`config.mk`:
```
export PLATFORM = ihp-sg13g2
export DESIGN_NAME = cn_serial
export DESIGN_NICKNAME = d
export VERILOG_FILES = /design/src/rtl/cn_serial.sv
export SDC_FILE = /design/constraint.sdc
export NUM_CORES = 1
export LEC_CHECK = 0
export ABC_AREA = 1
export BUFFER_PORTS_ARGS = -buffer_cell sg13g2_buf_4
export CAP_MARGIN = 25
export CORE_MARGIN = 25
export CORE_UTILIZATION = 62
export CTS_BUF_LIST = sg13g2_buf_8
export CTS_CLUSTER_SIZE = 4
export DETAILED_ROUTE_END_ITERATION = 12
export GPL_TIMING_DRIVEN = 1
export PLACE_DENSITY = 0.88
export SETUP_SLACK_MARGIN = 0.3
export SLEW_MARGIN = 20
export SYNTH_ARGS = -nofsm -noshare
export SYNTH_HDL_FRONTEND = slang
export SYNTH_SLANG_ARGS = --single-unit
```
`constraint.sdc`:
```
create_clock -name clk -period 2.9 [get_ports clk]
set_input_delay 0.435 -clock clk [delete_from_list [all_inputs] [get_ports clk]]
set_output_delay 0.435 -clock clk [all_outputs]
set_load 0.01 [all_outputs]
```
`src/rtl/cn_serial.sv`:
```
// Time-multiplexed offset-min-sum check node: accumulates min1/min2/argmin/parity
// over up to DEG serial V2C messages, then streams one C2V message per edge.
module cn_serial #(
  parameter int INT    = 8,
  parameter int FRAC   = 8,
  parameter int DEG    = 10,
  parameter int OFFSET = 0
) (
  input  logic                  clk,
  input  logic                  rst,
  input  logic                  in_valid,
  output logic                  in_ready,
  input  logic [INT+FRAC-1:0]   in_data,
  input  logic                  in_last,
  output logic                  out_valid,
  input  logic                  out_ready,
  output logic [INT+FRAC-1:0]   out_data,
  output logic                  out_last,
  output logic                  deg_err
);

  localparam int W  = INT + FRAC;
  localparam int CW = $clog2(DEG + 1);
  localparam logic [W-2:0] MAXMAG   = '1;
  localparam logic [W-1:0] MOST_NEG = {1'b1, {(W-1){1'b0}}};
  localparam logic [W-2:0] OFF      = (W-1)'(OFFSET);

  typedef enum logic {ACCUM = 1'b0, EMIT = 1'b1} state_t;

  state_t          state, state_nxt;
  logic [W-2:0]    min1, min2;
  logic [CW-1:0]   idx, cnt, ecnt;
  logic            parity;
  logic [DEG-1:0]  sgn;

  logic            acc, at_cap, fin, emit_hs;
  logic [W-2:0]    in_mag, mag_e, mag_o;
  logic [W-1:0]    mag_w;
  logic            sgn_sel, sign_o;

  assign acc     = in_valid && (state == ACCUM);
  assign at_cap  = (cnt == CW'(DEG - 1));
  assign fin     = (ecnt == cnt - CW'(1));
  assign emit_hs = (state == EMIT) && out_ready;

  // Most-negative input has no positive twin; it saturates to MAXMAG.
  always_comb begin
    if (in_data == MOST_NEG)
      in_mag = MAXMAG;
    else if (in_data[W-1])
      in_mag = ~in_data[W-2:0] + (W-1)'(1);
    else
      in_mag = in_data[W-2:0];
  end

  // FSM next-state and handshake outputs
  always_comb begin
    state_nxt = state;
    in_ready  = 1'b0;
    out_valid = 1'b0;
    deg_err   = 1'b0;
    case (state)
      ACCUM: begin
        in_ready = 1'b1;
        if (acc) begin
          if (in_last || at_cap) state_nxt = EMIT;
          deg_err = !in_last && at_cap;
        end
      end
      EMIT: begin
        out_valid = 1'b1;
        if (out_ready && fin) state_nxt = ACCUM;
      end
      default: state_nxt = ACCUM;
    endcase
  end

  always_ff @(posedge clk) begin
    if (rst) state <= ACCUM;
    else     state <= state_nxt;
  end

  // Accumulator and emit counter; re-armed on reset or on the final output handshake.
  always_ff @(posedge clk) begin
    if (rst || (emit_hs && fin)) begin
      min1   <= MAXMAG;
      min2   <= MAXMAG;
      idx    <= '0;
      cnt    <= '0;
      ecnt   <= '0;
      parity <= 1'b0;
      sgn    <= '0;
    end else if (acc) begin
      // Strict compare keeps the earlier index on ties.
      if (in_mag < min1) begin
        min2 <= min1;
        min1 <= in_mag;
        idx  <= cnt;
      end else if (in_mag < min2) begin
        min2 <= in_mag;
      end
      for (int i = 0; i < DEG; i++)
        if (cnt == CW'(i)) sgn[i] <= in_data[W-1];
      parity <= parity ^ in_data[W-1];
      cnt    <= cnt + CW'(1);
    end else if (emit_hs) begin
      ecnt <= ecnt + CW'(1);
    end
  end

  // Output message for edge ecnt; purely a function of held state, so it is
  // naturally stable while out_ready is low.
  always_comb begin
    sgn_sel = 1'b0;
    for (int i = 0; i < DEG; i++)
      if (ecnt == CW'(i)) sgn_sel = sgn[i];
    mag_e  = (ecnt == idx) ? min2 : min1;
    mag_o  = (mag_e > OFF) ? (mag_e - OFF) : '0;
    mag_w  = {1'b0, mag_o};
    sign_o = parity ^ sgn_sel;
    if (state == EMIT) begin
      out_data = sign_o ? -mag_w : mag_w;
      out_last = fin;
    end else begin
      out_data = '0;
      out_last = 1'b0;
    end
  end

endmodule

```
==> impl_metrics.toml, run 1 <==
[run_status]
status = "complete, but fails checks"
violations = "negative setup slack"

[worst_setup_path]
end_kind = "output port"
worst_setup_path_start_kind = "flip-flop"
reg2reg_slack_ns = 1.01
ff2ff_path_depth = 11
crit_arrival_ns = 2.60
cp_data_required_time_ns = 2.47
timing_worst_setup_path_type = "flip-flop to output port"
timing.rr.start = "cnt[0]$_SDFFE_PP0P_"
r2r-end = "min1[2]$_SDFFE_PP1P_"
crit_fanout = 3
critPathSlowestCell = "dfrbpq_1"
cp_slowest_stage_delay_ns = 0.19
cp_common_cell = "buf_1"

[route]
vias_per_cell = 6.68
drtIter0Drc = 808
drc = 0
routed_wl_um = 23100
ant_nets = 0
vias = 5626
wl_per_cell_um = 27.4
drt_first_pass_iters = 5

[flow_run]
max-cap-violations = 0

[logic_synthesis]
synth_area_um2 = 7670
synth_seq_cells = 54
synth_cell_types = 30
yosys_warnings = 1
synth_seq_area_share = 0.345
netlist_instances = 626
synth_area_per_cell_um2 = 12.2

[global_route]
overflow = 0
grt_usage = 0.0982
grt_max_degree = 9
grt_pass1_vias = 4506
grt_pass1_wl_um = 29700
antenna_found_initial = 0

[cts]
max-clock-path-buffers = 2
htree_levels = 3
cts.clk_slew.worst_paths_ns = 0.03
cts_buffers = 9
cts_tree = "built"
cts-root-buf = "buf_8"
clk_latency_ns = 0.18
clock-sinks = 54

[floorplan]
initial_utilization = 0.634
rows = 29
coreArea_um2 = 12100
ioPinCount = 41
die_w_um = 161
chipHeight_um = 161
dieArea_um2 = 26000
tapCellCount = 0

[pwr]
switching_power_mw = 0.732
power_density_nw_per_um2 = 233
fin_total_pwr_mw = 2.38
p_clk_frac = 0.179
intPower_mw = 1.65
p_leak_nw = 217
power_frac_seq = 0.471
switching_share = 0.307
combPwrFrac = 0.349
ir_worst_vdd_v = 0.00404

[sta]
hold_viol = 0
period_share = 1.05
worstMarginPinSlew_ns = 0.298
setup_viol = 3
rsz0062_at_grt = "yes"
drv_fanout = 0
max_freq_mhz = 329
skew_ns = 0.00608
relSlewSlack = 0.881
fin_crit_ns = 3.04
worst_slack_ns = -0.137
maxSlewViolCount = 0

[cells_and_area]
diodes = 0
n_fill_cell = 384
drive_above_1_share = 0.210
final_common_cell = "buf_1"
finalNetCount = 863
final_area_um2 = 10200
fin_util = 0.844
final_cell_mix = "buf_1 (109), nand2_1 (84), inv_1 (73)"
syn2layout_area_growth_pct = 33.2

[place]
dp_hpwl_um = 13400
io_buffers = 40
placed_cell_area_um2 = 8620
globalplace.congestion = 0.508

[worst_hold_path]
hp-start = "sgn[9]$_SDFFE_PP0P_"
min_path_type = "flip-flop to flip-flop"
min_to = "sgn[9]$_SDFFE_PP0P_"
hold_depth = 2
## worst max path at each step
stage                     slack (ns)            startpoint                     to  depth (start not counted)
after detailed placement       -0.02            in_data[1]   min2[0]$_SDFFE_PP1P_                         25
after global placement          0.12            in_data[1]  min2[13]$_SDFFE_PP1P_                         20
after floorplan                 0.46            in_data[1]  min2[14]$_SDFFE_PP1P_                         25
final                          -0.14  ecnt[0]$_SDFFE_PP0P_            out_data[2]                         27
after global routing           -0.31  ecnt[0]$_SDFFE_PP0P_            out_data[2]                         27
after CTS                       0.20  ecnt[3]$_SDFFE_PP0P_           out_data[13]                         18
## final cells by class
cell class                 count  area [µm²]  area share
clock inverter                 2        10.9     0.00107
sequential                    54        2650       0.259
timing repair buffer         187        2110       0.206
inverter                      78         437      0.0428
multi-input combinational    458        4400       0.431
clock buffer                   9         212      0.0208
tie                           54         392      0.0384
## layer usage
metal	wire length, µm	up-vias	global-route usage
Metal1	-	2469	-
Metal2	10600	2598	0.277
Metal3	8560	547	0.128
Metal4	3820	12	0.00627
Metal5	45	-	0
## kinds of logic (layout without fill, tap and decap cells)
family | Yosys count | after routing | share of synthesized area
AO/OA/AOI/OAI | 121 | 121 | 0.149
XOR/XNOR | 28 | 28 | 0.0530
buffers and inverters | 113 | 276 | 0.104
flip-flops | 54 | 54 | 0.345
other | 1 | 54 | 0.000947
AND/OR/NAND/NOR | 309 | 309 | 0.348
## power by group through the flow
stage	Sequential (mW)	Combinational, mW	Clock, mW
after CTS	1.11	0.643	0.419
after global routing	1.12	0.886	0.453
after floorplan	1.10	0.411	0
after detailed placement	1.12	0.560	0
final	1.12	0.832	0.426
after global placement	1.12	0.535	0
## Yosys cell counts
| cell type | count | area, µm² |
|---|---|---|
| a21o_1 | 1 | 12.7 |
| a21oi_1 | 53 | 481 |
| a21oi_2 | 1 | 14.5 |
| a221oi_1 | 2 | 29.0 |
| a22oi_1 | 15 | 163 |
| and2_1 | 2 | 18.1 |
| and3_1 | 5 | 63.5 |
| buf_1 | 20 | 145 |
| buf_2 | 6 | 54.4 |
| buf_4 | 5 | 72.6 |
| buf_8 | 4 | 94.3 |
| dfrbpq_1 | 54 | 2650 |
| inv_1 | 76 | 414 |
| inv_2 | 2 | 14.5 |
| nand2_1 | 101 | 733 |
| nand2_2 | 24 | 261 |
| nand2b_1 | 2 | 18.1 |
| nand3_1 | 64 | 581 |
| nand3b_1 | 1 | 12.7 |
| nand4_1 | 6 | 65.3 |
| nor2_1 | 67 | 486 |
| nor2_2 | 4 | 43.5 |
| nor2b_2 | 1 | 12.7 |
| nor3_1 | 22 | 200 |
| nor3_2 | 8 | 131 |
| nor4_2 | 2 | 43.5 |
| o21ai_1 | 49 | 445 |
| tiehi | 1 | 7.26 |
| xnor2_1 | 17 | 247 |
| xor2_1 | 11 | 160 |
## what timing repair did
item	in CTS	in global routing
setup buffers	53	49
resized for setup	28	81
pin swaps	19	28
endpoints found under the setup margin	40	43
hold buffers	0	0
hold endpoints to repair	0	0
## state kept, by name (all words and copies together) (netlist names)
name	flops
parity	1
cnt	4
idx	4
sgn	10
ecnt	4
state	1
min1	15
min2	15
## metrics by stage
stage,worst slack (ns),instances,setup TNS (ns),hold WS [ns]
floorplan,0.455,679,0,0.279
finish,-0.137,842,-0.195,0.311
global placement,0.116,729,0,0.293
global route,-0.309,842,-2.23,0.333
detailed placement,-0.0243,729,-0.138,0.301
CTS,0.205,793,0,0.311
## worst max-delay path: cells and delay by family (launching register included)
family	cells	cell delay (ns)
AO/OA/AOI/OAI	2	0.20
XOR/XNOR	1	0.12
buffers and inverters	19	1.42
flip-flops	1	0.19
AND/OR/NAND/NOR	5	0.50
Power figures use the tool's default switching activity.
==> inputs of run 2 (changes only) <==
Settings changed: TNS_END_PERCENT set to 10.
==> impl_metrics.toml, run 2 (synthesis gave the netlist of run 1 again) <==
[run_status]
status = "complete, but fails checks"
violations = "negative setup slack"

[sta]
skew_ns = 0.00425
maxSlewViolCount = 0
drv_fanout = 0
rsz0062_at_grt = "yes"
worst_slack_ns = -0.160
setup_viol = 33
relSlewSlack = 0.860
period_share = 1.06
max_freq_mhz = 327
fin_crit_ns = 3.06
worstMarginPinSlew_ns = 0.351
hold_viol = 0

[floorplan]
dieArea_um2 = 26000
chipHeight_um = 161
ioPinCount = 41
initial_utilization = 0.634
rows = 29
die_w_um = 161
tapCellCount = 0
coreArea_um2 = 12100

[cells_and_area]
n_fill_cell = 438
reg.largest.list = "min1 (15), min2 (15), sgn (10)"
final_common_cell = "buf_1"
fin_util = 0.817
finalNetCount = 837
diodes = 0
drive_above_1_share = 0.205
final_cell_mix = "buf_1 (89), nand2_1 (86), inv_1 (75)"
syn2layout_area_growth_pct = 28.9

[worst_setup_path]
timing_worst_setup_path_type = "input port to flip-flop"
crit_arrival_ns = 3.10
cp_data_required_time_ns = 2.94
worst_setup_path_start_kind = "input port"
critPathLaunch = "in_data[0]"
timing.rr.start = "cnt[0]$_SDFFE_PP0P_"
end_kind = "flip-flop"
crit_fanout = 8

[route]
routed_wl_um = 21100
ant_nets = 0
wl_per_cell_um = 25.9
drt_first_pass_iters = 4
drtIter0Drc = 705
drc = 0
vias_per_cell = 6.51
vias = 5311

[cts]
cts.clk_slew.worst_paths_ns = 0.03
cts-root-buf = "buf_8"
clock-sinks = 54
clk_latency_ns = 0.18
cts_tree = "built"
max-clock-path-buffers = 2
cts_buffers = 9
htree_levels = 3

[pwr]
power_frac_seq = 0.482
p_leak_nw = 225
combPwrFrac = 0.340
switching_power_mw = 0.690
p_clk_frac = 0.178
switching_share = 0.297
fin_total_pwr_mw = 2.32
ir_worst_vdd_v = 0.00511
intPower_mw = 1.63
power_density_nw_per_um2 = 235

[global_route]
grt_max_degree = 9
grt_pass1_wl_um = 28600
antenna_found_initial = 0
overflow = 0
grt_usage = 0.0948
grt_pass1_vias = 4377

[worst_hold_path]
min_path_type = "flip-flop to flip-flop"
hp-start = "sgn[7]$_SDFFE_PP0P_"

[place]
dp_hpwl_um = 13400
io_buffers = 40
globalplace.congestion = 0.508

[flow_run]
max-cap-violations = 0
-- run 2: changes by cell type in the layout (fill, tap and decap cells not counted), sizes merged --
cell	change
buf	-26
-- run 2: per-layer routing --
layer | track usage | routed length, µm
Metal5 | 0 | 12
Metal2 | 0.268 | 10000
Metal4 | 0.00557 | 3200
Metal3 | 0.124 | 7860
-- run 2: area by class of cell --
cell class	instances	area, µm²	share of cell area
Clock buffer	9	212	0.0215
Clock inverter	2	10.9	0.00110
Inverter	78	434	0.0439
Multi-Input combinational cell	458	4390	0.444
Sequential cell	54	2650	0.268
Tie cell	54	392	0.0396
Timing Repair Buffer	161	1800	0.182
-- run 2: path summary, 6_finish.rpt --
kind	to	slack, ns	depth (start not counted)
setup / recovery	min1[0]$_SDFFE_PP1P_	-0.16	24
hold / removal	sgn[7]$_SDFFE_PP0P_	0.31	2
hold reg to reg	sgn[7]$_SDFFE_PP0P_	0.31	2
setup reg to reg	min1[1]$_SDFFE_PP1P_	1.07	11
-- run 2: power by group through the flow --
stage,combinational [mW],clock (mW),sequential [mW]
3_3_place_gp,0.535,0,1.12
4_1_cts,0.631,0.419,1.11
2_1_floorplan,0.411,0,1.10
5_1_grt,0.853,0.445,1.12
6_report,0.790,0.414,1.12
3_5_place_dp,0.560,0,1.12
-- run 2: per-stage QoR --
stage	area, µm²	hold WS [ns]	worst slack (ns)	TNS (ns)	std cells
2_1_floorplan	8050	0.279	0.455	0	679
3_3_place_gp	8620	0.293	0.116	0	729
3_5_place_dp	8620	0.301	-0.0243	-0.138	729
4_1_cts	9170	0.311	0.205	0	775
5_1_grt	9890	0.338	-0.290	-7.34	816
6_report	9890	0.308	-0.160	-2.11	816
-- run 2: worst max-delay path, stage by stage --
cell	delay, ns
buf_16	0.06
nor2_2	0.10
nand4_1	0.11
buf_2	0.12
nor3_2	0.10
nand4_1	0.21
nor3_2	0.21
buf_1	0.12
nand2_2	0.07
nand2_2	0.05
nand3_1	0.12
and2_2	0.14
xnor2_1	0.11
nor3_2	0.06
o21ai_1	0.07
nor2_1	0.08
nor3_2	0.14
buf_2	0.12
nand2_2	0.08
nor2_2	0.18
buf_2	0.15
buf_8	0.10
a21oi_2	0.06
o21ai_1	0.07
-- run 2: repair_timing --
item                                    in CTS  in global routing
pin swaps                                    9                 50
endpoints found under the hold margin        0                  0
setup buffers                               35                 41
hold buffers                                 0                  0
gates resized for setup                     16                 77
endpoints found under the setup margin      40                 43
==> inputs of run 3 (changes only) <==
Settings changed: CORE_UTILIZATION 62 to 61, CTS_BUF_LIST sg13g2_buf_8 to sg13g2_buf_16, PLACE_DENSITY 0.88 to 0.86, SKIP_CTS_REPAIR_TIMING set to 1.
==> impl_metrics.toml, run 3 (synthesis gave the netlist of run 1 again) <==
[run_status]
status = "complete, no violations"

[worst_setup_path]
timing_worst_setup_path_type = "input port to flip-flop"
end_kind = "flip-flop"
crit_arrival_ns = 2.91
crit_fanout = 7
worst_setup_path_start_kind = "input port"
cp_data_required_time_ns = 2.92

[cells_and_area]
final_area_um2 = 9660
reg.largest.list = "min1 (15), min2 (15), sgn (10)"
finalNonFillerCells = 782
final_cell_mix = "nand2_1 (92), inv_1 (76), nand3_1 (64), nor2_1 (64), buf_1 (64)"
finalNetCount = 803
drive_above_1_share = 0.194
syn2layout_area_growth_pct = 26.0
final_common_cell = "nand2_1"
n_fill_cell = 515
diodes = 0

[sta]
drv_fanout = 0
setup_viol = 0
fin_crit_ns = 2.89
hold_viol = 0
skew_ns = 0.00478
max_freq_mhz = 346
relSlewSlack = 0.892
maxSlewViolCount = 0
period_share = 0.997
worst_slack_ns = 0.00873
fin_hold_ws_ns = 0.299
worstMarginPinSlew_ns = 0.271
rsz0062_at_grt = "yes"

[route]
drt_first_pass_iters = 4
drtIter0Drc = 415
wl_per_cell_um = 23.0
ant_nets = 0
vias = 4744
drc = 0
vias_per_cell = 6.07
routed_wl_um = 18000

[place]
io_buffers = 40
dp_hpwl_um = 13000
placed_cell_area_um2 = 8630
placed_cells = 732
dpl_worst_slack_ns = -0.120
globalplace.congestion = 0.521

[floorplan]
coreArea_um2 = 12200
die_w_um = 162
dieArea_um2 = 26300
initial_utilization = 0.628
ioPinCount = 41
rows = 29
chipHeight_um = 162
tapCellCount = 0

[global_route]
grt_pass1_wl_um = 26600
grt_pass1_vias = 4395
grt_max_degree = 9
overflow = 0
grt_usage = 0.0864
antenna_found_initial = 0

[pwr]
power_density_nw_per_um2 = 253
fin_total_pwr_mw = 2.45
p_leak_nw = 232
ir_worst_vdd_v = 0.00343

[cts]
cts-root-buf = "buf_16"
cts_buffers = 9
cts.clk_slew.worst_paths_ns = 0.03
cts_tree = "built"
clk_latency_ns = 0.17
clock-sinks = 54
htree_levels = 3
max-clock-path-buffers = 2

[worst_hold_path]
min_path_type = "flip-flop to flip-flop"

[flow_run]
max-cap-violations = 0
==> run 3: critical path, cell delays in order <==
cell     delay (ns)
buf_16         0.06
nor2_2         0.09
nand4_1        0.22
nor3_2         0.15
nand4_1        0.13
buf_2          0.12
nor3_2         0.14
nand2_2        0.10
nand2_2        0.04
nand3_1        0.08
and2_2         0.15
xnor2_1        0.13
nor3_2         0.12
o21ai_1        0.11
nor4_2         0.14
nand2_2        0.13
nand3_1        0.14
buf_1          0.11
nand2_2        0.08
buf_8          0.11
nand2_2        0.04
nand3_1        0.08
==> run 3: stage by stage <==
step,TNS [ns],utilization
2_1_floorplan,0,-
3_3_place_gp,0,0.707
3_5_place_dp,-1.90,0.707
4_1_cts,-0.396,0.741
5_1_grt,-3.79,0.791
6_report,0,0.791
==> run 3: cell type report <==
cell class                 count  area, µm²  share of cell area
sequential                    54       2660               0.275
multi-input combinational    458       4360               0.452
clock inverter                 2       10.9             0.00113
clock buffer                   9        408              0.0423
timing repair buffer         127       1400               0.145
tie                           54        392              0.0406
inverter                      78        432              0.0447
==> run 3: routing by layer <==
| metal | GRT usage | routed length, µm | share of wire | up-vias |
|---|---|---|---|---|
| Metal5 | 0 | 36 | 0.0020 | - |
| Metal2 | 0.209 | 8680 | 0.48 | 2147 |
| Metal3 | 0.142 | 7940 | 0.44 | 241 |
| Metal1 | - | - | - | 2349 |
| Metal4 | 0.00225 | 1320 | 0.073 | 7 |
==> run 3: path summary, 6_finish.rpt <==
kind | cells after the start | slack [ns] | end | startpoint
worst max register to register | 11 | 1.08 | min1[5]$_SDFFE_PP1P_ | cnt[0]$_SDFFE_PP0P_
worst min-delay path | 2 | 0.30 | sgn[7]$_SDFFE_PP0P_ | sgn[7]$_SDFFE_PP0P_
worst min register to register | 2 | 0.30 | sgn[7]$_SDFFE_PP0P_ | sgn[7]$_SDFFE_PP0P_
worst max-delay path | 22 | 0.009 | min2[8]$_SDFFE_PP1P_ | in_data[0]
==> run 3: report_power, final <==
part / internal [mW] / switching, mW / total (mW)
logic: 0.259 / 0.390 / 0.649
registers: 1.07 / 0.0458 / 1.12
clock network: 0.453 / 0.225 / 0.678
total: 1.79 / 0.661 / 2.45
